$ cat src/rtl/rv_pkg.sv
// Shared definitions for the U-type instruction sequencer: opcodes, pcop
// encodings, FSM state type and an opcode legality helper.
package rv_pkg;

  localparam logic [6:0] OPC_LUI   = 7'b0110111;
  localparam logic [6:0] OPC_AUIPC = 7'b0010111;

  localparam logic [1:0] PCOP_SEQ     = 2'd0;
  localparam logic [1:0] PCOP_SEQ_ALT = 2'd1;
  localparam logic [1:0] PCOP_JUMP    = 2'd2;
  localparam logic [1:0] PCOP_FAULT   = 2'd3;

  typedef enum logic [2:0] {
    ST_FETCH,
    ST_DECODE,
    ST_EXEC,
    ST_WB,
    ST_HALT,
    ST_FAULT
  } state_t;

  function automatic logic is_u_type(input logic [6:0] op);
    return (op == OPC_LUI) || (op == OPC_AUIPC);
  endfunction

endpackage

$ cat src/rtl/u_fetch_timer.sv
// Counts non-ready fetch cycles and flags the cycle on which the wait
// budget is exhausted.
module u_fetch_timer #(
  parameter int unsigned FETCH_TMO = 16
) (
  input  logic       clk,
  input  logic       rst,
  input  logic       count_en,
  input  logic       clear,
  output logic [7:0] wait_cnt,
  output logic       timeout
);

  always_ff @(posedge clk) begin
    if (rst || clear) begin
      wait_cnt <= 8'd0;
    end else if (count_en) begin
      wait_cnt <= wait_cnt + 8'd1;
    end
  end

  // Fires on the FETCH_TMO-th consecutive non-ready cycle.
  assign timeout = count_en && (wait_cnt == 8'(FETCH_TMO - 1));

endmodule

$ cat src/rtl/u_pc_sequencer.sv
// Multi-cycle FETCH/DECODE/EXEC/WB sequencer that owns the PC and drives an
// external combinational U-type exec unit and the register file write port.
module u_pc_sequencer
  import rv_pkg::*;
#(
  parameter logic [31:0] RESET_PC  = 32'h0000_0000,
  parameter int unsigned FETCH_TMO = 16
) (
  input  logic        clk,
  input  logic        rst,
  output logic        imem_req,
  output logic [31:0] imem_addr,
  input  logic        imem_ready,
  input  logic [31:0] imem_rdata,
  output logic [6:0]  ex_op,
  output logic [19:0] ex_imm,
  output logic [31:0] ex_pc,
  input  logic [31:0] ex_result,
  input  logic [1:0]  ex_pcop,
  output logic        rf_we,
  output logic [4:0]  rf_waddr,
  output logic [31:0] rf_wdata,
  output logic [31:0] pc,
  input  logic        halt_req,
  output logic        halted,
  output logic        fault
);

  state_t      state_q, state_d;
  logic [31:0] pc_q;
  logic [31:0] ir_q;
  logic [31:0] wdata_q;
  logic [1:0]  pcop_q;
  logic [7:0]  wait_cnt;
  logic        tmo_hit;
  logic        in_fetch;
  logic        halt_take;
  logic        fetch_active;
  logic [4:0]  rd;

  assign rd       = ir_q[11:7];
  assign in_fetch = (state_q == ST_FETCH);
  // A zero wait count marks the first FETCH cycle, the only point where halt_req is honoured.
  assign halt_take    = in_fetch && (wait_cnt == 8'd0) && halt_req;
  assign fetch_active = in_fetch && !halt_take;

  u_fetch_timer #(
    .FETCH_TMO(FETCH_TMO)
  ) u_timer (
    .clk     (clk),
    .rst     (rst),
    .count_en(fetch_active && !imem_ready),
    .clear   (!in_fetch),
    .wait_cnt(wait_cnt),
    .timeout (tmo_hit)
  );

  always_comb begin
    state_d = state_q;
    case (state_q)
      ST_FETCH: begin
        if (halt_take)       state_d = ST_HALT;
        else if (imem_ready) state_d = ST_DECODE;
        else if (tmo_hit)    state_d = ST_FAULT;
      end
      ST_DECODE: state_d = is_u_type(ir_q[6:0]) ? ST_EXEC : ST_FAULT;
      ST_EXEC:   state_d = ST_WB;
      ST_WB:     state_d = (pcop_q == PCOP_FAULT) ? ST_FAULT : ST_FETCH;
      ST_HALT:   state_d = ST_HALT;
      ST_FAULT:  state_d = ST_FAULT;
      default:   state_d = ST_FAULT;
    endcase
  end

  always_comb begin
    imem_req  = 1'b0;
    imem_addr = 32'd0;
    ex_op     = 7'd0;
    ex_imm    = 20'd0;
    ex_pc     = 32'd0;
    rf_we     = 1'b0;
    rf_waddr  = 5'd0;
    rf_wdata  = 32'd0;
    halted    = 1'b0;
    fault     = 1'b0;
    case (state_q)
      ST_FETCH: begin
        imem_req  = fetch_active;
        imem_addr = fetch_active ? pc_q : 32'd0;
      end
      ST_EXEC: begin
        ex_op  = ir_q[6:0];
        ex_imm = ir_q[31:12];
        ex_pc  = pc_q;
      end
      ST_WB: begin
        if ((rd != 5'd0) && (pcop_q != PCOP_FAULT)) begin
          rf_we    = 1'b1;
          rf_waddr = rd;
          rf_wdata = wdata_q;
        end
      end
      ST_HALT:  halted = 1'b1;
      ST_FAULT: fault  = 1'b1;
      default: ;
    endcase
  end

  always_ff @(posedge clk) begin
    if (rst) begin
      state_q <= ST_FETCH;
      pc_q    <= RESET_PC;
      ir_q    <= 32'd0;
      wdata_q <= 32'd0;
      pcop_q  <= 2'd0;
    end else begin
      state_q <= state_d;
      if (fetch_active && imem_ready) begin
        ir_q <= imem_rdata;
      end
      if (state_q == ST_EXEC) begin
        wdata_q <= ex_result;
        pcop_q  <= ex_pcop;
      end
      // A faulting pcop leaves the PC on the faulting instruction.
      if (state_q == ST_WB) begin
        case (pcop_q)
          PCOP_SEQ, PCOP_SEQ_ALT: pc_q <= pc_q + 32'd4;
          PCOP_JUMP:              pc_q <= wdata_q & ~32'h3;
          PCOP_FAULT:             pc_q <= pc_q;
          default:                pc_q <= pc_q;
        endcase
      end
    end
  end

  assign pc = pc_q;

endmodule

$ cat config.mk
export PLATFORM = asap7
export DESIGN_NAME = u_pc_sequencer
export DESIGN_NICKNAME = d
export VERILOG_FILES = /design/src/rtl/rv_pkg.sv /design/src/rtl/u_fetch_timer.sv /design/src/rtl/u_pc_sequencer.sv
export SDC_FILE = /design/constraint.sdc
export NUM_CORES = 1
export LEC_CHECK = 0
export BUFFER_PORTS_ARGS = -buffer_cell BUFx2_ASAP7_75t_R
export CAP_MARGIN = 30
export CORE_AREA = 1 1 15.8 18.9
export CORNER = TC
export DETAILED_ROUTE_END_ITERATION = 8
export DIE_AREA = 0 0 16.8 19.9
export SLEW_MARGIN = 0
export SYNTH_ARGS = -nofsm -noshare
export SYNTH_HDL_FRONTEND = slang
export SYNTH_SLANG_ARGS = --single-unit
$ cat constraint.sdc
# times in ps, capacitances in fF
create_clock -name clk -period 290 [get_ports clk]
set_input_delay 14.5 -clock clk [delete_from_list [all_inputs] [get_ports clk]]
set_output_delay 14.5 -clock clk [all_outputs]
set_load 1 [all_outputs]
==> results of run 1 <==
through the flow:
step / util [%] / hold slack [ps] / setup TNS [ps] / std cells / setup slack, ps
2_1_floorplan: - / 33.9 / -137 / 732 / -20.6
4_1_cts: 50.6 / 0.133 / -2375 / 1280 / -24.8
3_3_place_gp: 42.6 / 50.2 / 0 / 1087 / 10.3
6_report: 54.5 / 4.24 / -2384 / 1314 / -27.5
3_5_place_dp: 42.6 / 50.4 / 0 / 1087 / 8.56
5_1_grt: 54.5 / -0.189 / -3814 / 1314 / -37.5
power by group:
part,switching [mW],internal (mW),leakage (nW)
logic,0.120,0.164,144
registers,0.0260,0.474,23.7
clock network,0.170,0.105,2.60
metal layers:
metal  track usage [%]  vias up  wire (um)
M7                   0        -          1
M6                   0        2          0
M5                3.35        2        145
M4                3.50      160        258
M3                19.6      559       1410
M2                20.3     4591       1010
M1                   -     3386          -
registers in the layout, summed over array words and instances, names as in the netlist:
signal,cells
pc,30
pcop_q,2
u_timer.wait_cnt,8
wdata_q,32
state_q,3
ir_q,32
layout make-up:
cell class | count | area, um^2 | share of cell area, %
clock buffer | 10 | 1.36 | 0.948
clock inverter | 6 | 1.08 | 0.754
timing repair buffer | 511 | 47.4 | 33.1
inverter | 44 | 1.98 | 1.39
tap | 132 | 3.85 | 2.69
tie | 6 | 0.262 | 0.183
multi-input combinational | 498 | 55.9 | 39.1
sequential | 107 | 31.2 | 21.8
cells by family after synthesis:
kind of cell / count (synthesis) / share of synthesized area, %
AO/OA/AOI/OAI: 176 / 23.8
buffers and inverters: 121 / 8.58
flip-flops: 107 / 34.7
XOR/XNOR: 2 / 0.357
other: 1 / 0.0487
AND/OR/NAND/NOR: 320 / 32.5
synth_stat cells, types with 3 or more instances:
cell / n / area [um^2]
NOR3x1: 5 / 0.802
AND2x2: 40 / 3.50
OR2x2: 13 / 1.14
OR3x1: 17 / 1.49
OA211x2: 71 / 8.28
NOR2x1: 107 / 9.36
OR5x1: 9 / 1.05
AOI221x1: 5 / 1.02
AND4x1: 7 / 0.714
OR4x1: 22 / 2.25
NAND2x1: 80 / 7.00
AND5x1: 4 / 0.467
OA22x2: 7 / 1.02
AO21x1: 20 / 1.75
AO221x1: 3 / 0.437
AOI21x1: 9 / 1.05
OAI21x1: 7 / 0.816
OA31x2: 5 / 1.09
OAI22x1: 13 / 1.90
BUFx2: 73 / 5.32
AND3x1: 15 / 1.31
DFFHQNx1: 107 / 31.2
OA21x2: 31 / 3.16
INVx1: 44 / 1.92
what timing repair did:
action,CTS,global route
setup buffers,31,13
resized for setup,141,152
pin swaps,5,23
gates cloned,12,8
endpoints found under the setup margin,127,167
hold buffers,134,14
hold endpoints to repair,78,14
critical path: cells and delay by family, from the launching register on:
kind            cells  cell delay [ps]
compound gates      1               35
buf+inv             2               49
simple gates        3               73
flops               1               69
worst paths after layout:
path / from / endpoint / slack [ps] / cells after the start
max: pcop_q[1]$_SDFFE_PP0P_ / rf_wdata[1] / -27 / 6
max reg2reg: pcop_q[1]$_SDFFE_PP0P_ / pc[13]$_SDFFE_PP0P_ / -3 / 8
min: ex_result[22] / wdata_q[22]$_SDFFE_PP0P_ / 4 / 4
min reg2reg: wdata_q[7]$_SDFFE_PP0P_ / pc[7]$_SDFFE_PP0P_ / 76 / 2
==> impl_results.md, run 1 <==
- Status: finished with violations
- Failing checks: negative setup slack
- Leakage: 170 nW
- Routed vias/inst: 6.62
- CTS tree: done
- CP Cell Sequence: NOR2x1, OR4x1, AO21x2, BUFx6f, NOR2x1, BUFx2
- Crit-path slowest cell: DFFHQNx1
- Instance count of the mapped netlist: 727
- Worst-Skew Late Latency: 72 ps
- Hold crit path type: in -> reg
- Max H-tree Level: 3
- Vias in the first global route: 8087
- Total wire length: 2820 um
- RSZ-0062 raised after global routing: yes
- CP Capture Type: output port
- Final min period: 317 ps
- CTS clk-pin slew, worst paths: 35 ps
- Max-slew violations: 0
- First-pass GRT wire length: 4110 um
- Final setup fails: 128
- Largest net degree at the start of global routing: 48
- P&R area growth vs syn: 59.2%
- Final Skew: 5.99 ps
- Distinct cell type count after synthesis: 32
- Fillers: 1313
- Antenna Nets Post-Route: 0
- Max_slew headroom: 67.6%
- Setup ws final: -27.5 ps
- WL per Instance: 2.15 um
- Max Cap Viol: 0
- Port buffer count: 227
- Gpl congestion: 0.630
- Initial Utilization: 34.2%
- Routed vias: 8700
- Die area: 334 um^2
- Worst-Margin Slew: 104 ps
- Grt total ovfl: 0
- Post-detail-place hpwl: 1870 um
- Critical path class: reg -> out
- Synth warn: 1
- N_diodes: 0
- Max IR drop VDD: 2650 uV
- Placed Area: 112 um^2
- Synth Register Bits: 107
- Remaining DRCs: 0
- Largest stage delay on the critical path: 69 ps
- Critical Path Start Type: register
- Die Y: 19.9 um
- Crit path top cell by count: NOR2x1
- Max Fclk: 3150 MHz
- Commonest non-fill, non-tap cell in the layout: BUFx2
- Pre-antenna DRT Iters: 4
- Share of layout cells above drive strength 1: 64.6%
- Final instance area: 143 um^2
- Die width: 16.8 um
- Netlist Area Pre-Place: 89.9 um^2
- Total power: 1.06 mW
- NumNets Final: 1247
- GRT Total Usage: 9.63%
- Critical Path RT: 276 ps
- I/O pins: 234
- Hold Vio Cnt, Final: 0
- Async SR Flop Fraction: 0%
- Max clock buf depth: 2
- Final worst path period share: 109%
- Drt initial violations: 195
- Pwr dens: 7400 mW/mm^2
- Worst endpoint data arrival time: 303 ps
- Clock Tree Root: BUFx4
- Sink Count: 107
- Syn Area/Cell: 0.124 um^2
- Core area: 263 um^2
- Top_reg_cell synth: DFFHQNx1
- Seq/Total Area, Yosys: 34.7%
- Most frequent cells in the layout: BUFx2 (280), BUFx3 (157), DFFHQNx1 (106)
- Std-Cell Rows: 66
- Num CTS Buffers: 9
- Crit Path Max Fanout: 14
Power figures use the tool's default switching activity.
==> inputs of run 2 (changes only) <==
CORE_AREA = 1 1 14.2 17   (was 1 1 15.8 18.9)
DIE_AREA = 0 0 15.2 18   (was 0 0 16.8 19.9)
PLACE_DENSITY = 0.73   (was not set)
==> run 2 against run 1 <==
The flow still finishes with violations (negative setup slack); via count rose by 1.4%; combinational power fell by 4%; cell count fell by 1.9%; core utilization rose by 12 points; fmax fell by 3.4%; wire length fell by 0.53%; sequential share of layout area rose by 0.87 points; critical path type unchanged; largest cell class unchanged.
==> impl_results.md, run 2 (same netlist as run 1, synthesis figures left out) <==
- Worst-Margin Slew: 98.4 ps
- Die width: 15.2 um
- Max_slew headroom: 69.2%
- Die Y: 18 um
- Routed vias/inst: 6.84
- P&R area growth vs syn: 53.1%
- First-pass GRT wire length: 4080 um
- Setup ws final: -38.7 ps
- Max clock buf depth: 2
- Largest net degree at the start of global routing: 45
- Drt initial violations: 187
- Die area: 274 um^2
- Grt total ovfl: 0
- Cell Count Post-Placement: 1067
- Critical Path Start Type: register
- RSZ-0062 raised after global routing: yes
- GRT Total Usage: 11.7%
- Pwr dens: 7630 mW/mm^2
- Critical Path RT: 276 ps
- CTS tree: done
- Num CTS Buffers: 9
- Total wire length: 2810 um
- Final worst path period share: 113%
- DR WL M4: 298 um
- Max Fclk: 3040 MHz
- N_diodes: 0
- Pre-antenna DRT Iters: 4
- CP Capture Type: output port
- Failing checks: negative setup slack
- Remaining DRCs: 0
- Fillers: 981
- Critical path class: reg -> out
- Routed vias: 8819
- Most frequent cells in the layout: BUFx2 (305), BUFx3 (142), DFFHQNx1 (106)
- Post-detail-place hpwl: 1770 um
- Gpl congestion: 0.554
- Crit Path Max Fanout: 8
- Final Instance Count excl. Fillers: 1289
- M3 routed WL: 1470 um
- Port buffer count: 227
- Hold crit path type: in -> reg
- Std-Cell Rows: 58
- Final setup fails: 164
- Initial Utilization: 43.7%
- Max-slew violations: 0
- M2 wire length: 899 um
- Worst-Skew Late Latency: 70 ps
- Place WS: 7.08 ps
- Max Cap Viol: 0
- Vias in the first global route: 8152
- Total power: 1.05 mW
- Status: finished with violations
- Commonest non-fill, non-tap cell in the layout: BUFx2
- Clock Tree Root: BUFx4
- Placed Area: 111 um^2
- I/O pins: 234
- Sink Count: 107
- Hold Vio Cnt, Final: 0
- Leakage: 158 nW
- Antenna Nets Post-Route: 0
- CTS clk-pin slew, worst paths: 34 ps
- Worst endpoint data arrival time: 314 ps
- Final min period: 329 ps
- Core area: 205 um^2
- Max H-tree Level: 3
- Final Skew: 5.24 ps
- WL per Instance: 2.18 um
- Max IR drop VDD: 3310 uV
- Share of layout cells above drive strength 1: 62.2%
- Final instance area: 138 um^2
- NumNets Final: 1238
-- run 2: worst paths after layout --
check                          start               endpoint  slack [ps]  cells after the start
min                   imem_rdata[11]  ir_q[11]$_SDFFE_PP0P_           5                      4
max reg2reg  state_q[0]$_SDFFE_PP0P_  ir_q[13]$_SDFFE_PP0P_         -20                     11
min reg2reg  wdata_q[8]$_SDFFE_PP0P_     pc[8]$_SDFFE_PP0P_          73                      2
max          state_q[2]$_SDFFE_PP0P_             ex_imm[15]         -39                      7
-- run 2: where the power goes --
| part | internal (mW) | switching, mW |
|---|---|---|
| sequential | 0.474 | 0.0270 |
| clock | 0.115 | 0.162 |
| combinational | 0.156 | 0.116 |
-- run 2: metal layers --
layer | vias up | share of wire [%] | GRT usage (%)
M5 | 0 | 5.0 | 4.24
M6 | 0 | 0 | 0
M4 | 168 | 11 | 4.07
M1 | 3367 | - | -
M7 | - | 0 | 0
M2 | 4624 | 32 | 23.3
M3 | 660 | 52 | 25.2
-- run 2: final cells by class --
cell class                 instances  area (um^2)  share of cell area (%)
clock buffer                      11         1.56                    1.13
clock inverter                     5        0.889                   0.646
sequential                       107         31.2                    22.7
inverter                          44         2.03                    1.47
tie                                6        0.262                   0.191
timing repair buffer             502         44.2                    32.1
tap                              116         3.38                    2.46
multi-input combinational        498         54.0                    39.3
-- run 2: stage by stage --
stage               hold slack (ps)  util [%]  TNS, ps
global placement               50.2      54.1        0
finish                         4.77      67.0    -4137
floorplan                      33.9         -     -137
CTS                            1.66      64.2    -3058
global route                 -0.305      67.0    -5982
detailed placement             50.3      54.1        0
-- run 2: critical path: stages, from the launching register on --
cell      delay, ps
DFFHQNx2         73
INVx2            14
BUFx6f           19
OR3x2            49
BUFx6f           30
BUFx12f          25
NOR2x2           11
BUFx3            19
-- run 2: what timing repair did --
action,4_1_cts,5_1_grt
pin swaps,8,14
hold endpoints to repair,79,6
endpoints found under the setup margin,126,184
hold buffers,134,6
gates cloned,8,10
resized for setup,147,51
setup buffers,24,25
==> inputs of run 3 (changes only) <==
REMOVE_ABC_BUFFERS = 1   (was not set)
==> run 3 against run 2 <==
The flow still finishes with violations (negative setup slack); total power shrank 1.0%; critical endpoint is now ex_pc[18]; highest routed layer unchanged; clock-buffer cell count grew 3; register-to-register slack is essentially flat; clock skew grew 0.86 ps; die area is the same; fmax shrank 1.9%; via count shrank 3.0%; clock power shrank 7.9%; core utilization shrank 1.5 points; design area shrank 2.2%.
==> impl_results.md, run 3 (same netlist as run 1, synthesis figures left out) <==
- Status: finished with violations
- Failing checks: negative setup slack
- Final min period: 335 ps
- DR WL M4: 304 um
- Core area: 205 um^2
- Largest net degree at the start of global routing: 49
- Setup ws final: -44.9 ps
- NumNets Final: 1203
- Hold depth: 4
- N_diodes: 0
- Pre-antenna DRT Iters: 3
- WHS Endpoint: ir_q[12]$_SDFFE_PP0P_
- Max Cap Viol: 0
- Most frequent cells in the layout: BUFx2 (316), DFFHQNx1 (107), BUFx3 (103)
- Setup TNS: -3676 ps
- Crit Path Max Fanout: 48
- Grt total ovfl: 0
- Port buffer count: 227
- Share of layout cells above drive strength 1: 61.5%
- Total wire length: 2680 um
- Final worst path period share: 115%
- CP Capture Type: output port
- Commonest non-fill, non-tap cell in the layout: BUFx2
- Final Skew: 6.11 ps
- Top Layer Used: M5
- RSZ-0062 raised after global routing: yes
- Die width: 15.2 um
- Critical Path Source: state_q[0]$_SDFFE_PP0P_
- Crit-path slowest cell: DFFHQNx1
- R2r setup slk: -19 ps
- Die area: 274 um^2
- Max-slew violations: 0
- Place WS: -2.54 ps
- GRT Total Usage: 10.7%
- Die Y: 18 um
- Final setup fails: 154
- Sink Count: 107
- Min-delay src: imem_rdata[12]
- Worst-Skew Late Latency: 69 ps
- Clock Tree Root: BUFx4
- CTS clk-pin slew, worst paths: 33 ps
- Vias in the first global route: 7805
- Worst-Margin Slew: 126 ps
- Routed vias: 8554
- CTS tree: done
- Post-detail-place hpwl: 1690 um
- Critical Path RT: 276 ps
- Crit path top cell by count: BUFx3
- Critical Path Start Type: register
- Hold Vio Cnt, Final: 0
- P&R area growth vs syn: 49.7%
- Pwr dens: 7730 mW/mm^2
- I/O pins: 234
- Placed Area: 111 um^2
- Std-Cell Rows: 58
- Antenna Nets Post-Route: 0
- Leakage: 152 nW
- First-pass GRT wire length: 3790 um
- Max clock buf depth: 2
- Max_slew headroom: 60.5%
- Final instance area: 135 um^2
- Worst endpoint data arrival time: 320 ps
- M2 wire length: 914 um
- RR Startpoint: state_q[1]$_SDFFE_PP0P_
- Remaining DRCs: 0
- Max H-tree Level: 3
- Total power: 1.04 mW
- Cell count of the worst reg-to-reg path: 11
- Hold crit path type: in -> reg
- Reg2reg end: ir_q[28]$_SDFFE_PP0P_
- M3 routed WL: 1360 um
- Routed vias/inst: 6.82
- Num CTS Buffers: 9
- Drt initial violations: 157
- Fillers: 1014
- CP Cell Sequence: BUFx3, INVx2, OR3x2, BUFx24, NOR2x2, BUFx3
- Largest stage delay on the critical path: 60 ps
- Critical path class: reg -> out
- Max Fclk: 2990 MHz
- Max IR drop VDD: 3240 uV
- Initial Utilization: 43.7%
- Gpl congestion: 0.551
- WL per Instance: 2.13 um
- Final core occ: 65.5%
run 3: changes by cell type in the layout (fill, tap and decap cells not counted), sizes merged:
cell | previous run | this run
BUF | 513 | 481
CKINVDC | 2 | 0
INV | 47 | 46
run 3: power by group:
| part | switching, mW | internal, mW |
|---|---|---|
| clock network | 0.153 | 0.102 |
| logic | 0.121 | 0.165 |
| registers | 0.0245 | 0.474 |
| total | 0.298 | 0.742 |
run 3: repair_timing:
item	in CTS	in global routing
hold buffers	134	0
endpoints found under the setup margin	130	172
cloned	4	16
setup buffers	12	10
pin swaps	8	17
endpoints found under the hold margin	76	0
gates resized for setup	61	120
run 3: layer usage:
layer,vias up,GRT usage (%)
M4,123,4.29
M2,4564,22.6
M7,-,0
M6,0,0
M3,570,22.1
M1,3297,-
M5,0,3.28
run 3: through the flow:
step                hold slack (ps)  std cells
finish                         6.12       1254
global route                   2.36       1254
CTS                            5.05       1228
detailed placement             50.4       1063
global placement               50.1       1063
floorplan                      9.21        655
run 3: area by class of cell:
cell class	count	area [um^2]	area share (%)
sequential	107	31.2	23.2
inverter	44	2.01	1.50
multi-input combinational	498	54.0	40.1
tie	6	0.262	0.195
timing repair buffer	467	41.9	31.2
clock buffer	14	1.59	1.18
tap	116	3.38	2.51
clock inverter	2	0.190	0.141
run 3: worst max path at each step:
stage	to	cells past startpoint
5_1_grt	ex_pc[18]	6
4_1_cts	imem_addr[11]	6
2_1_floorplan	pcop_q[0]$_SDFFE_PP0P_	3
6_report	ex_pc[18]	6
3_3_place_gp	pc[17]$_SDFFE_PP0P_	6
3_5_place_dp	pc[17]$_SDFFE_PP0P_	6
run 3: critical path: cells and delay by family, from the launching register on:
family | cells | cell delay [ps]
buffers and inverters | 4 | 90
flip-flops | 1 | 60
AND/OR/NAND/NOR | 2 | 63
